$ cat src/rtl/chimp_board_engine.sv
// chimp_board_engine
//   Board engine for the chimp memory test. On start it clears a GRID_W x GRID_H
//   board one cell per cycle, scatters the numbers 1..L over random free cells
//   (retrying on collisions), then judges the order of the player's clicks.
//
// Ports
//   clk, iResetn            clock, async active-low reset
//   iStart, iLevel          round start (IDLE only) and number count L
//   iRandNum                free-running random source, low bits pick the cell
//   iClick, iClickX/Y       one-cycle click pulse and clicked cell
//   iCellX/Y                renderer read address
//   oCellActive/Shown/Num   combinational read of the addressed cell
//   oBusy, oPlaying         CLEAR/PLACE and PLAY status
//   oNextNum                number the player must click next
//   oRoundWin/oRoundFail    one-cycle outcome pulses
`timescale 1ns/1ps

// One board cell: active flag plus stored number.
module chimp_cell #(
  parameter int NUM_W = 5
) (
  input  logic             clk,
  input  logic             iResetn,
  input  logic             we,
  input  logic             wact,
  input  logic [NUM_W-1:0] wnum,
  output logic             act,
  output logic [NUM_W-1:0] num
);
  always_ff @(posedge clk or negedge iResetn) begin
    if (!iResetn) begin
      act <= 1'b0;
      num <= '0;
    end else if (we) begin
      act <= wact;
      num <= wnum;
    end
  end
endmodule

module chimp_board_engine #(
  parameter int GRID_W  = 8,
  parameter int GRID_H  = 8,
  parameter int MAX_NUM = 31,
  parameter int RAND_W  = 8,
  localparam int XW     = $clog2(GRID_W),
  localparam int YW     = $clog2(GRID_H),
  localparam int NUM_W  = $clog2(MAX_NUM + 1)
) (
  input  logic              clk,
  input  logic              iResetn,
  input  logic              iStart,
  input  logic [NUM_W-1:0]  iLevel,
  input  logic [RAND_W-1:0] iRandNum,
  input  logic              iClick,
  input  logic [XW-1:0]     iClickX,
  input  logic [YW-1:0]     iClickY,
  input  logic [XW-1:0]     iCellX,
  input  logic [YW-1:0]     iCellY,
  output logic              oCellActive,
  output logic              oCellShown,
  output logic [NUM_W-1:0]  oCellNum,
  output logic              oBusy,
  output logic              oPlaying,
  output logic [NUM_W-1:0]  oNextNum,
  output logic              oRoundWin,
  output logic              oRoundFail
);
  localparam int NCELL = GRID_W * GRID_H;
  localparam int IW    = XW + YW;

  typedef enum logic [2:0] {S_IDLE, S_CLEAR, S_PLACE, S_PLAY, S_WIN, S_FAIL} state_t;

  state_t                       state, state_n;
  logic [NCELL-1:0]             act;
  logic [NCELL-1:0][NUM_W-1:0]  num;
  logic                         hidden;
  logic [NUM_W-1:0]             next_num, lvl, lvl_c, place_num;
  logic [IW-1:0]                clr_idx;

  // Grid dimensions are powers of two, so {y,x} is the linear index y*GRID_W+x.
  logic [IW-1:0] rd_idx, pl_idx, ck_idx;
  assign rd_idx = {iCellY, iCellX};
  assign ck_idx = {iClickY, iClickX};
  assign pl_idx = iRandNum[IW-1:0];

  generate
    if (RAND_W > IW) begin : g_rand_hi
      logic unused_rand;
      assign unused_rand = ^iRandNum[RAND_W-1:IW];
    end
  endgenerate

  // Write port shared by clear, place and click-consume.
  logic             wr_en, wr_act;
  logic [IW-1:0]    wr_idx;
  logic [NUM_W-1:0] wr_num;
  logic             start, clr_inc, plc_inc, nxt_inc, hid_set, hid_clr;

  always_comb begin
    // Extra top bit keeps the comparison meaningful when iLevel cannot exceed MAX_NUM.
    if (iLevel == '0)
      lvl_c = NUM_W'(1);
    else if ({1'b0, iLevel} > (NUM_W+1)'(MAX_NUM))
      lvl_c = NUM_W'(MAX_NUM);
    else
      lvl_c = iLevel;
  end

  always_comb begin
    state_n = state;
    wr_en   = 1'b0;
    wr_act  = 1'b0;
    wr_idx  = clr_idx;
    wr_num  = '0;
    start   = 1'b0;
    clr_inc = 1'b0;
    plc_inc = 1'b0;
    nxt_inc = 1'b0;
    hid_set = 1'b0;
    hid_clr = 1'b0;
    case (state)
      S_IDLE: if (iStart) begin
        start   = 1'b1;
        state_n = S_CLEAR;
      end
      S_CLEAR: begin
        wr_en   = 1'b1;
        clr_inc = 1'b1;
        if (clr_idx == IW'(NCELL - 1)) state_n = S_PLACE;
      end
      S_PLACE: if (!act[pl_idx]) begin
        wr_en   = 1'b1;
        wr_idx  = pl_idx;
        wr_act  = 1'b1;
        wr_num  = place_num;
        plc_inc = 1'b1;
        if (place_num == lvl) state_n = S_PLAY;
      end
      S_PLAY: if (iClick && act[ck_idx]) begin
        if (num[ck_idx] == next_num) begin
          // Consume the cell; its number stays stored but reads as 0.
          wr_en   = 1'b1;
          wr_idx  = ck_idx;
          wr_num  = num[ck_idx];
          hid_set = 1'b1;
          nxt_inc = 1'b1;
          if (next_num == lvl) state_n = S_WIN;
        end else begin
          // Reveal what is left so the player sees the correct layout.
          hid_clr = 1'b1;
          state_n = S_FAIL;
        end
      end
      S_WIN, S_FAIL: state_n = S_IDLE;
      default:       state_n = S_IDLE;
    endcase
  end

  generate
    for (genvar g = 0; g < NCELL; g++) begin : g_cell
      chimp_cell #(.NUM_W(NUM_W)) u_cell (
        .clk     (clk),
        .iResetn (iResetn),
        .we      (wr_en && (wr_idx == IW'(g))),
        .wact    (wr_act),
        .wnum    (wr_num),
        .act     (act[g]),
        .num     (num[g])
      );
    end
  endgenerate

  always_ff @(posedge clk or negedge iResetn) begin
    if (!iResetn) begin
      state     <= S_IDLE;
      hidden    <= 1'b0;
      next_num  <= NUM_W'(1);
      lvl       <= '0;
      place_num <= '0;
      clr_idx   <= '0;
    end else begin
      state <= state_n;
      if (start) begin
        lvl       <= lvl_c;
        hidden    <= 1'b0;
        next_num  <= NUM_W'(1);
        place_num <= NUM_W'(1);
        clr_idx   <= '0;
      end
      if (clr_inc) clr_idx   <= clr_idx + IW'(1);
      if (plc_inc) place_num <= place_num + NUM_W'(1);
      if (nxt_inc) next_num  <= next_num + NUM_W'(1);
      if (hid_set) hidden    <= 1'b1;
      if (hid_clr) hidden    <= 1'b0;
    end
  end

  assign oCellActive = act[rd_idx];
  assign oCellShown  = act[rd_idx] & ~hidden;
  assign oCellNum    = act[rd_idx] ? num[rd_idx] : '0;
  assign oBusy       = (state == S_CLEAR) || (state == S_PLACE);
  assign oPlaying    = (state == S_PLAY);
  assign oNextNum    = next_num;
  assign oRoundWin   = (state == S_WIN);
  assign oRoundFail  = (state == S_FAIL);
endmodule

$ cat config.mk
export PLATFORM = ihp-sg13g2
export DESIGN_NAME = chimp_board_engine
export DESIGN_NICKNAME = d
export VERILOG_FILES = /design/src/rtl/chimp_board_engine.sv
export SDC_FILE = /design/constraint.sdc
export NUM_CORES = 1
export LEC_CHECK = 0
export ABC_CLOCK_PERIOD_IN_PS = 3500
export BUFFER_PORTS_ARGS = -buffer_cell sg13g2_buf_2
export CELL_PAD_IN_SITES_DETAIL_PLACEMENT = 1
export CELL_PAD_IN_SITES_GLOBAL_PLACEMENT = 1
export CORE_AREA = 20 20 444 447
export DETAILED_ROUTE_END_ITERATION = 7
export DIE_AREA = 0 0 464 467
export PLACE_DENSITY = 0.53
export SETUP_SLACK_MARGIN = 0.02
export SYNTH_ARGS = -nofsm -noshare
export SYNTH_HDL_FRONTEND = slang
export SYNTH_SLANG_ARGS = --single-unit
$ cat constraint.sdc
create_clock -name clk -period 3.5 [get_ports clk]
set_clock_uncertainty 0.2 [all_clocks]
set_input_delay 0.35 -clock clk [delete_from_list [all_inputs] [get_ports clk]]
set_output_delay 0.35 -clock clk [all_outputs]
set_load 0.02 [all_outputs]
* After elaboration in Yosys (flattened, before gate mapping)
Index checks and enable logic that the tools add are counted.
Cells by class: add/subtract/negate cells 3, $lt $le $gt $ge 3, equality and inequality tests 78, muxes and demuxes 48, bitwise gates (word level) 2, reductions and logical operators 74
Operators with widths (count):
- $eq A6 B6 Y1 const B | 33
- $eq A6 B5 Y1 const B | 16
- $logic_and A1 B1 Y1 | 65
- $bmux W5 S6 | 2
- $mux W5 | 10
- $eq A6 B4 Y1 const B | 8
- $mux W6 | 5
- $eq A6 B3 Y1 const B | 4
- $lt A6 B7 Y1 const B | 3
- $mux W3 | 7
- $bmux W1 S6 | 3
- $mux W1 | 17
- $eq A5 B5 Y1 | 3
- $eq A6 B2 Y1 const B | 2
- $pmux W3 S4 | 1
- $pmux W6 S2 | 1
- $add A5 B1 Y5 const B | 2
- $pmux W5 S2 | 1
- $ne A2 B2 Y1 const B | 4
- $add A6 B1 Y6 const B | 1
- $eq A3 B2 Y1 const B | 2
- $eq A3 B3 Y1 const B | 2
- $eq A6 B1 Y1 const B | 1
- $logic_not A6 Y1 | 1
- other kinds (12) | 14
Storage, ports and cells: flip-flop bits (word level) 409, input port bits 29, word-level logic and storage cells 342

* Logic depth before layout (Yosys ltp)
Gate-level depths: netlist of run 1.
depth after elaboration 8, depth in mapped cells 21

* Cells and area by module
Synthesis of run 1 repeated with hierarchy kept, for this count alone.
Second synthesis, totals: cell total of the unflattened synthesis 1800, area total of the unflattened synthesis 45244.9 um^2
Modules (own cells, without submodules):
- chimp_cell | instances 64, cells an instance 13, area an instance 426.4 um^2
- chimp_board_engine | instances 1, cells an instance 968, area an instance 17956.4 um^2

* Least setup slack after synthesis of run 1
OpenSTA, ideal clock, no wires.
path kind input-to-reg, start point input iClickX[0], end point register g_cell[38].u_cell.act, setup time 0.118 ns, arrival time 2.507 ns, data required time 3.182 ns, setup slack 0.675 ns, stages on the path 18, path buffers 8, cell sequence buf_8 buf_4 mux4_1 mux4_1 mux2_1 xnor2_1 nand3_1 a221oi_1 buf_2 nand3b_1 buf_4 buf_16 a221oi_1 buf_8 buf_16 nand3_1 buf_4 mux2_1
On the way: word-level cells in the longest chain between the ends 8, elaborated cells between the ends (all ways) 14, those cells by class 2 x eq/ne; 10 x mux; 2 x reduce/logical
Ends and longest elaborated chain:
- start, declared | RTL line 56 | input logic [XW-1:0] iClickX,
- $bmux W5 S6 | RTL line 141 | if (num[ck_idx] == next_num) begin
- $mux W5 (not written as such) | RTL line 141
- $eq A5 B5 Y1 | RTL line 141
- $mux W6 | RTL line 141
- $mux W6 | RTL line 140 | S_PLAY: if (iClick && act[ck_idx]) begin
- $pmux W6 S2 | RTL line 122 | case (state)
- $eq A6 B6 Y1 | RTL line 165 | .we (wr_en && (wr_idx == IW'(g))),
- $logic_and A1 B1 Y1 * | RTL line 165
- end signal, assigned | RTL line 35 | act <= wact;
- end, declared | RTL line 27 | output logic act,
Every way passes the cells marked *; elsewhere a longest branch is shown, timed or not. The select of a mux whose other input is x is not followed. A chain may end at the register's enable or synchronous reset.

* Worst setup path after layout of run 1
start point input iClickX[2], end point register g_cell[29].u_cell.num[0]
On the way: word-level cells in the longest chain between the ends 8, elaborated cells between the ends (all ways) 17, those cells by class 2 x eq/ne; 13 x mux; 2 x reduce/logical
Ends and longest elaborated chain:
- $bmux W5 S6 | RTL line 141, 145
- $mux W5 (not written as such) | RTL line 141, 145
- $eq A5 B5 Y1 | RTL line 141
- $mux W6 | RTL line 141
- $mux W6 | RTL line 140
- $pmux W6 S2 | RTL line 122
- $eq A6 B5 Y1 | RTL line 165
- $logic_and A1 B1 Y1 | RTL line 165
- end signal, assigned | RTL line 36 | num <= wnum;
- end, declared | RTL line 28 | output logic [NUM_W-1:0] num
Parallel ways exist; a longest one is shown, timed or not. The select of a mux whose other input is x is not followed.

==> impl_metrics.env, run 1 <==
export IMPL_vias_per_cell=7.70
export IMPL_power_density_nw_per_um2=275
export IMPL_power_total_uw=14000
export IMPL_placed_area_sq_um=47500
export IMPL_yosysMostFrequentCell="mux2_1"
export IMPL_dieArea_sq_um=217000
export IMPL_synth_nets=1892
export IMPL_initial_utilization=0.248
export IMPL_crit_top_cell="buf_4"
export IMPL_clk_pin_slew_ns=0.03
export IMPL_crit_slowest_cell="mux4_1"
export IMPL_rows=112
export IMPL_maxSlewHeadroom=0.841
export IMPL_ios=45
export IMPL_drv_fanout=0
export IMPL_status="finished clean"
export IMPL_fp_dieH_um=467
export IMPL_clkLatencyLatePin_ns=0.30
export IMPL_synth_compound_area_frac=0.0310
export IMPL_grt_usage=0.0703
export IMPL_synth_comb_area_leader="multiplexers"
export IMPL_yosys_top_cells_count="mux2_1, dfrbpq_1, mux4_1, buf_4, nand3_1"
export IMPL_drt_iter0_drc=937
export IMPL_p_leak_uw=8.26
export IMPL_grt_pass1_vias=18300
export IMPL_rsz0062_at_grt="false"
export IMPL_nets=2221
export IMPL_hold_viol=0
export IMPL_stdcell_area_sq_um=50700
export IMPL_cts_buffer_depth=3
export IMPL_reg2reg_to="g_cell[15].u_cell.num[2]$_DFFE_PN0P_"
export IMPL_synth_top_cell_area_share=0.450
export IMPL_antenna_found_initial=2
export IMPL_grt_start_max_net_pins=9
export IMPL_core_area_sq_um=179000
export IMPL_yosysWarningCount=1
export IMPL_synth_cell_types=33
export IMPL_wl_um=119000
export IMPL_path_max_fanout=8
export IMPL_firstDrtPassIters=5
export IMPL_path_cells="buf_2 > buf_4 > buf_4 > mux4_1 > mux2_1 > a21oi_1 > o21ai_1 > a22oi_1 > buf_4 > xnor2_1 > buf_2 > nor3_1 > buf_1 > a21oi_1 > a22oi_1 > buf_8 > nand3_1 > buf_8 > mux2_1"
export IMPL_cts_tree="built"
export IMPL_finalSetupViolCount=0
export IMPL_synth_simple_area_share=0.0643
export IMPL_start_kind="input pin"
export IMPL_yosysSeqAreaShare=0.450
export IMPL_avgSynthCellArea_sq_um=23.9
export IMPL_synth_area_sq_um=44600
export IMPL_synth_flop_cell="dfrbpq_1"
export IMPL_syn_inst=1863
export IMPL_worstMarginPinSlew_ns=0.399
export IMPL_cts_root_buf="buf_16"
export IMPL_synth_xor_area_share=0.00521
export IMPL_slew_violations=0
export IMPL_cp_data_arrival_time_ns=3.35
export IMPL_hold_class="in -> reg"
export IMPL_drc=0
export IMPL_htreeDepth=3
export IMPL_dr_total_vias=16900
export IMPL_crit_start="iClickX[2]"
export IMPL_critPathMaxStageDelay_ns=0.28
export IMPL_gp_congestion=0.484
export IMPL_worstSetupEndpointType="register"
export IMPL_regToRegSetupSlack_ns=0.45
export IMPL_area_growth_pct=13.8
export IMPL_drive_above_1_share=0.166
export IMPL_die_x_um=464
export IMPL_fin_crit_sh=0.962
export IMPL_critPathKind="in -> reg"
export IMPL_portBuffers=42
export IMPL_cp_required_ns=3.48
export IMPL_ys_ff_latch=409
export IMPL_synth_top_area_cell="dfrbpq_1"
export IMPL_n_antenna_cell=0
export IMPL_r2r_cells=18
export IMPL_cts_buffers_inserted=61
export IMPL_cp_endpoint="g_cell[29].u_cell.num[0]$_DFFE_PN0P_"
export IMPL_routedWlPerCell_um=54.4
export IMPL_overflow=0
export IMPL_route_antenna_remaining_nets=0
export IMPL_fin_crit_ns=3.37
export IMPL_synth_area_mux_share=0.375
export IMPL_place_hpwl_um=93000
export IMPL_synth_top_cells_by_area="dfrbpq_1, mux2_1, mux4_1, buf_4, nand3_1"
export IMPL_reg2reg_from="g_cell[58].u_cell.num[4]$_DFFE_PN0P_"
export IMPL_nWellTaps=0
export IMPL_drv_cap=0
export IMPL_vdd_drop_max_v=0.00704
export IMPL_fmax_mhz=297
export IMPL_grt_pass1_wl_um=168000
export IMPL_clock_sinks=409
==> power by group <==
part           internal (uW)  total, uW  switching (uW)
clock network           2740       4220            1480
registers               6880       7140             264
logic                   1340       2600            1260
total                  11000      14000            3000
==> layer usage <==
layer   GRT usage  wire length [um]
Metal2      0.164             59600
Metal3      0.120             56800
Metal4    0.00102              2840
Metal5          0               137
==> sequential cells by signal, indices dropped and copies added, names as in the netlist <==
name,count
oNextNum,5
hidden,1
state,3
lvl,5
g_cell.u_cell.act,64
g_cell.u_cell.num,320
place_num,5
clr_idx,6
==> what timing repair did <==
| item | 4_1_cts | 5_1_grt |
|---|---|---|
| setup buffers | 2 | 4 |
| endpoints found under the setup margin | 5 | 245 |
| hold buffers | 4 | 0 |
| pin swaps | 1 | 3 |
| hold endpoints to repair | 4 | 0 |
| resized for setup | 0 | 6 |
==> cells in the final DEF, fill, tap and decap left out, drive strengths merged <==
cell,netlist,layout
o21ai,63,63
dlygate4sd3,0,4
or2,7,7
nor4,24,24
nand4,5,5
a21o,10,10
xnor2,14,14
mux2,503,503
nor3,12,12
nand2,43,43
or3,2,2
dfrbpq,409,409
mux4,199,199
nand2b,17,17
nor2,74,74
and4,3,3
or4,3,3
a221oi,17,17
xor2,2,2
nor2b,20,20
inv,21,22
and2,28,28
nand3,79,79
a21oi,36,36
a22oi,10,10
nand3b,2,2
buf,256,584
and3,4,4
==> worst max-delay path: cells and delay by family <==
family          cells  cell delay (ns)
xor+xnor            1             0.11
compound gates      5             0.71
buf+inv             8             1.20
simple gates        2             0.39
mux                 3             0.57
==> kinds of logic (layout without fill, tap and decap cells) <==
logic type                count (synthesis)  in the layout
muxes                                   702            702
DFF                                     409            409
and+or+nand+nor                         323            323
buffers and inverters                   277            610
AOI/OAI and AO/OA                       136            136
xor gates and xnor gates                 16             16
==> final cells by class <==
type | instances | area (sq um)
clock buffer | 66 | 2990
clock inverter | 1 | 5.44
fill | 12100 | 129000
inverter | 21 | 120
multi-input combinational | 1177 | 21200
sequential | 409 | 20000
timing repair buffer | 522 | 6340
==> metrics by stage <==
stage | hold slack (ns) | util | setup WS [ns] | std cells | setup TNS (ns)
global placement | 0.0936 | 0.265 | -0.357 | 2118 | -55.93
floorplan | 0.0703 | - | 0.675 | 1863 | 0
finish | 0.0749 | 0.283 | 0.133 | 2196 | 0
detailed placement | 0.0936 | 0.265 | -0.348 | 2119 | -64.98
global route | 0.0204 | 0.283 | 0.0232 | 2196 | 0
CTS | 0.00920 | 0.282 | 0.0658 | 2192 | 0
==> how the worst min path moves through the flow <==
stage | start | endpoint | slack [ns] | cells past startpoint
floorplan | hidden$_DFFE_PN0P_ | hidden$_DFFE_PN0P_ | 0.07 | 2
global placement | hidden$_DFFE_PN0P_ | hidden$_DFFE_PN0P_ | 0.09 | 2
detailed placement | hidden$_DFFE_PN0P_ | hidden$_DFFE_PN0P_ | 0.09 | 2
CTS | iLevel[4] | lvl[4]$_DFFE_PN0P_ | 0.009 | 2
global route | iLevel[4] | lvl[4]$_DFFE_PN0P_ | 0.02 | 2
finish | iLevel[4] | lvl[4]$_DFFE_PN0P_ | 0.07 | 2
Power figures use the tool's default switching activity.
==> inputs of run 2 (changes only) <==
PLACE_DENSITY = 0.52   (was 0.53)
==> run 2 against run 1 <==
Against the previous run:
- count of clock-buffer cells in the layout unchanged
- first-iteration DRC count down 3.0%
- critical path type unchanged
- worst hold slack worse by 0.0030 ns
- routed wire length up 0.62%
- clock power about the same
- die area unchanged
- global-route usage about the same
- sequential share of layout area down 0.16 points
- cell count up 1.3%
- critical endpoint is now g_cell[1].u_cell.num[1]$_DFFE_PN0P_
==> impl_metrics.env, run 2 (same netlist as run 1, synthesis figures left out) <==
export IMPL_drive_above_1_share=0.167
export IMPL_cp_required_ns=3.47
export IMPL_drv_cap=0
export IMPL_slew_violations=0
export IMPL_drv_fanout=0
export IMPL_core_area_sq_um=179000
export IMPL_fmax_mhz=298
export IMPL_largestRegisters="g_cell.u_cell.num: 320 flops, g_cell.u_cell.act: 64 flops, clr_idx: 6 flops"
export IMPL_grt_pass1_vias=18500
export IMPL_multi_input_area_sq_um=21200
export IMPL_hold_ws_ns=0.0719
export IMPL_pre_cts_slack_ns=-0.362
export IMPL_path_max_fanout=8
export IMPL_place_hpwl_um=94300
export IMPL_route_antenna_remaining_nets=0
export IMPL_hold_viol=0
export IMPL_grt_pass1_wl_um=168000
export IMPL_final_core_util=0.284
export IMPL_area_growth_pct=14.3
export IMPL_nets=2249
export IMPL_cts_root_buf="buf_16"
export IMPL_hold_class="in -> reg"
export IMPL_crit_slowest_cell="a221oi_1"
export IMPL_cts_buffers_inserted=61
export IMPL_overflow=0
export IMPL_ios=45
export IMPL_vias_per_cell=7.63
export IMPL_routedWlPerCell_um=54.0
export IMPL_routed_top_layer="Metal5"
export IMPL_route_metal4_wl_um=2370
export IMPL_wl_um=120000
export IMPL_clock_sinks=409
export IMPL_cp_endpoint="g_cell[1].u_cell.num[1]$_DFFE_PN0P_"
export IMPL_clk_pin_slew_ns=0.02
export IMPL_die_x_um=464
export IMPL_start_kind="input pin"
export IMPL_drt_iter0_drc=909
export IMPL_stdcell_count=2224
export IMPL_finalSetupViolCount=0
export IMPL_critPathKind="in -> reg"
export IMPL_initial_utilization=0.248
export IMPL_crit_start="iClickX[2]"
export IMPL_reg2reg_from="g_cell[32].u_cell.num[3]$_DFFE_PN0P_"
export IMPL_antenna_found_initial=1
export IMPL_top_register="g_cell.u_cell.num"
export IMPL_layout_commonest_cell="mux2_1"
export IMPL_cts_tree="built"
export IMPL_firstDrtPassIters=5
export IMPL_vdd_drop_max_v=0.00705
export IMPL_regToRegSetupSlack_ns=0.30
export IMPL_dieArea_sq_um=217000
export IMPL_setup_slack_ns=0.139
export IMPL_cts_buffer_depth=3
export IMPL_cp_data_arrival_time_ns=3.34
export IMPL_wl_metal2_um=60400
export IMPL_status="finished clean"
export IMPL_fin_crit_ns=3.36
export IMPL_n_fill_cell=12000
export IMPL_n_antenna_cell=0
export IMPL_p_leak_uw=8.26
export IMPL_power_density_nw_per_um2=276
export IMPL_reg2reg_to="g_cell[1].u_cell.num[1]$_DFFE_PN0P_"
export IMPL_largest_register_ffs=320
export IMPL_path_cells="buf_4 > buf_8 > buf_2 > mux2_1 > mux4_1 > and2_2 > nor4_2 > buf_8 > xnor2_1 > nand3_1 > a221oi_1 > buf_8 > nand3b_1 > buf_4 > a221oi_1 > buf_8 > buf_8 > nand3_1 > buf_4 > mux2_1"
export IMPL_crit_top_cell="buf_8"
export IMPL_critPathMaxStageDelay_ns=0.32
export IMPL_rows=112
export IMPL_dr_wl_metal3_um=57400
export IMPL_seqCellArea_sq_um=20000
export IMPL_rsz0062_at_grt="false"
export IMPL_worstSetupEndpointType="register"
export IMPL_grt_usage=0.0707
export IMPL_layout_common_cells="mux2_1, dfrbpq_1, buf_1"
export IMPL_grt_start_max_net_pins=9
export IMPL_maxSlewHeadroom=0.791
export IMPL_nWellTaps=0
export IMPL_r2r_cells=17
export IMPL_drc=0
export IMPL_dr_total_vias=17000
export IMPL_fp_dieH_um=467
export IMPL_dp_cells=2139
export IMPL_clkLatencyLatePin_ns=0.30
export IMPL_worstMarginPinSlew_ns=0.525
export IMPL_power_total_uw=14100
export IMPL_portBuffers=42
export IMPL_htreeDepth=3
export IMPL_fin_crit_sh=0.960
export IMPL_gp_congestion=0.476
## run 2: cell count changes in the layout (fill, tap and decap cells not counted), moves of 2 or more
cell and delta:
buf_1 +24, buf_8 -17, buf_4 +16, buf_16 +4
buf_2 +2, nor4_1 -2, nor4_2 +2
## run 2: stage by stage
step / area, sq um / TNS, ns
finish: 50900 / 0
global route: 50900 / 0
CTS: 50700 / 0
detailed placement: 47700 / -72.82
global placement: 47700 / -73.75
floorplan: 44600 / 0
## run 2: worst min-delay path by stage
stage / from / to / slack [ns] / cells after the start
2_1_floorplan: hidden$_DFFE_PN0P_ / hidden$_DFFE_PN0P_ / 0.07 / 2
3_3_place_gp: hidden$_DFFE_PN0P_ / hidden$_DFFE_PN0P_ / 0.09 / 2
3_5_place_dp: hidden$_DFFE_PN0P_ / hidden$_DFFE_PN0P_ / 0.08 / 2
4_1_cts: iLevel[4] / lvl[4]$_DFFE_PN0P_ / 0.001 / 2
5_1_grt: iLevel[4] / lvl[4]$_DFFE_PN0P_ / 0.007 / 2
6_report: iLevel[4] / lvl[4]$_DFFE_PN0P_ / 0.07 / 2
## run 2: what timing repair did
action	CTS	global route
endpoints found under the hold margin	3	0
setup endpoints to repair	11	172
resized for setup	1	15
pin swaps	0	10
setup buffers	0	15
hold buffers	3	0
## run 2: cell type report
class                      instances  area share
clock buffer                      66      0.0588
clock inverter                     1    0.000107
inverter                          21     0.00242
multi-input combinational       1177       0.417
sequential                       409       0.393
timing repair buffer             550       0.128
## run 2: worst max-delay path: cells and delay by family
kind	cells	cell delay, ns
buffers and inverters	9	1.05
muxes	3	0.54
and+or+nand+nor	5	0.72
AOI/OAI and AO/OA	2	0.55
xor gates and xnor gates	1	0.10
## run 2: layer usage
metal   vias to the layer above  track usage
Metal1                     8193            -
Metal2                     8492        0.163
Metal3                      273        0.122
Metal5                        -            0
Metal4                        7      0.00102
## run 2: power breakdown
part           switching (uW)  internal (uW)
registers                 265           6880
logic                    1280           1400
clock network            1490           2740
==> inputs of run 3 (changes only) <==
CELL_PAD_IN_SITES_DETAIL_PLACEMENT = not set   (was 1)
CELL_PAD_IN_SITES_GLOBAL_PLACEMENT = not set   (was 1)
PLACE_DENSITY = 0.48   (was 0.52)
==> run 3 against run 2 <==
Against the previous run:
- maximum frequency grew 2.1%
- cell count is 0.72% lower
- global-route usage down 0.28 points
- critical path depth is 1 higher
- power down 0.50%
- routed wire length decreased by 3.7%
- sequential share of layout area is 0.22 points higher
- count of clock-buffer cells in the layout did not move
- worst hold slack better by 0.020 ns
==> impl_metrics.env, run 3 (same netlist as run 1, synthesis figures left out) <==
export IMPL_clock_sinks=409
export IMPL_cts_buffers_inserted=61
export IMPL_portBuffers=42
export IMPL_drc=0
export IMPL_ios=45
export IMPL_firstDrtPassIters=4
export IMPL_status="finished clean"
export IMPL_r2r_cells=17
export IMPL_clkLatencyLatePin_ns=0.30
export IMPL_core_area_sq_um=179000
export IMPL_regToRegSetupSlack_ns=0.42
export IMPL_layout_commonest_cell="mux2_1"
export IMPL_start_kind="input pin"
export IMPL_drive_above_1_share=0.163
export IMPL_largest_register_ffs=320
export IMPL_fin_crit_ns=3.29
export IMPL_area_growth_pct=13.6
export IMPL_gp_congestion=0.492
export IMPL_hold_path_startpoint="hidden$_DFFE_PN0P_"
export IMPL_slew_violations=0
export IMPL_reg2reg_from="g_cell[45].u_cell.num[3]$_DFFE_PN0P_"
export IMPL_dieArea_sq_um=217000
export IMPL_wl_metal2_um=58600
export IMPL_critPathKind="in -> reg"
export IMPL_initial_utilization=0.248
export IMPL_drv_fanout=0
export IMPL_top_register="g_cell.u_cell.num"
export IMPL_n_fill_cell=11500
export IMPL_die_x_um=464
export IMPL_fmax_mhz=304
export IMPL_rsz0062_at_grt="true"
export IMPL_hold_depth=2
export IMPL_n_antenna_cell=0
export IMPL_grt_pass1_wl_um=162000
export IMPL_hold_viol=0
export IMPL_maxSlewHeadroom=0.807
export IMPL_layout_common_cells="mux2_1, dfrbpq_1, buf_1"
export IMPL_drv_cap=0
export IMPL_routed_top_layer="Metal5"
export IMPL_antenna_found_initial=2
export IMPL_placed_area_sq_um=47500
export IMPL_nets=2233
export IMPL_fin_crit_sh=0.941
export IMPL_dr_total_vias=16700
export IMPL_power_density_nw_per_um2=276
export IMPL_nWellTaps=0
export IMPL_clk_pin_slew_ns=0.03
export IMPL_p_leak_uw=8.43
export IMPL_largestRegisters="g_cell.u_cell.num: 320 flops, g_cell.u_cell.act: 64 flops, clr_idx: 6 flops"
export IMPL_hold_class="reg -> reg"
export IMPL_hold_ws_ns=0.0917
export IMPL_vias_per_cell=7.58
export IMPL_path_max_fanout=8
export IMPL_finalSetupViolCount=0
export IMPL_power_total_uw=14000
export IMPL_drt_iter0_drc=913
export IMPL_rows=112
export IMPL_fp_dieH_um=467
export IMPL_vdd_drop_max_v=0.00564
export IMPL_dr_wl_metal3_um=55200
export IMPL_cts_root_buf="buf_16"
export IMPL_place_hpwl_um=90000
export IMPL_grt_pass1_vias=17900
export IMPL_grt_start_max_net_pins=9
export IMPL_worstMarginPinSlew_ns=0.483
export IMPL_final_core_util=0.282
export IMPL_grt_usage=0.0679
export IMPL_reg2reg_to="g_cell[40].u_cell.num[3]$_DFFE_PN0P_"
export IMPL_overflow=0
export IMPL_route_metal4_wl_um=1870
export IMPL_cp_data_arrival_time_ns=3.27
export IMPL_htreeDepth=3
export IMPL_min_to="hidden$_DFFE_PN0P_"
export IMPL_wl_um=116000
export IMPL_cts_buffer_depth=3
export IMPL_cts_tree="built"
export IMPL_route_antenna_remaining_nets=0
export IMPL_stdcell_area_sq_um=50600
export IMPL_cp_required_ns=3.48
export IMPL_worstSetupEndpointType="register"
export IMPL_routedWlPerCell_um=52.4
[run 3: how the worst max path moves through the flow]
stage	slack, ns	startpoint	end
floorplan	0.68	iClickX[0]	g_cell[38].u_cell.act$_DFFE_PN0P_
global route	0.02	iClickX[2]	g_cell[40].u_cell.num[4]$_DFFE_PN0P_
finish	0.21	iClickX[0]	g_cell[40].u_cell.num[3]$_DFFE_PN0P_
detailed placement	-0.22	iClickX[2]	g_cell[38].u_cell.num[0]$_DFFE_PN0P_
global placement	-0.22	iClickX[2]	g_cell[38].u_cell.num[0]$_DFFE_PN0P_
CTS	0.12	iClickX[2]	g_cell[38].u_cell.num[2]$_DFFE_PN0P_
[run 3: cell type report]
cell class	instances	area, sq um	area share
clock buffers	66	2990	0.0591
flip-flops and latches	409	20000	0.396
multi-input cells	1177	21200	0.419
repair buffers	534	6280	0.124
clock inverters	1	5.44	0.000108
inverters	21	120	0.00237
[run 3: report_power, final]
group / internal, uW / switching [uW]
Clock: 2740 / 1480
Sequential: 6880 / 274
Combinational: 1360 / 1250
Total: 11000 / 3000
[run 3: per-stage QoR]
stage / std cells / TNS [ns] / setup slack, ns
2_1_floorplan: 1863 / 0 / 0.675
3_3_place_gp: 2131 / -34.26 / -0.220
3_5_place_dp: 2131 / -35.60 / -0.219
4_1_cts: 2203 / 0 / 0.123
5_1_grt: 2208 / 0 / 0.0168
6_report: 2208 / 0 / 0.207
[run 3: critical path, cell delays in order]
cell and delay, ns:
buf_2 0.17, buf_8 0.15, buf_8 0.11, buf_8 0.09
mux2_1 0.16, o21ai_1 0.08, or3_1 0.12, nand3_1 0.20
a22oi_1 0.20, buf_4 0.15, xnor2_1 0.11, buf_2 0.16
nand2b_1 0.10, buf_2 0.12, o21ai_1 0.07, a221oi_1 0.24
buf_8 0.16, buf_1 0.10, nand3_1 0.13, buf_4 0.14
mux2_1 0.14
[run 3: what timing repair did]
item | 4_1_cts | 5_1_grt
hold buffers | 5 | 0
hold endpoints to repair | 5 | 0
resized for setup | 0 | 2
endpoints found under the setup margin | 0 | 103
setup buffers | 0 | 5
[run 3: metal layers]
layer,vias to the layer above,global-route usage
Metal5,-,0
Metal4,4,0.000404
Metal3,259,0.117
Metal2,8323,0.158
Metal1,8160,-
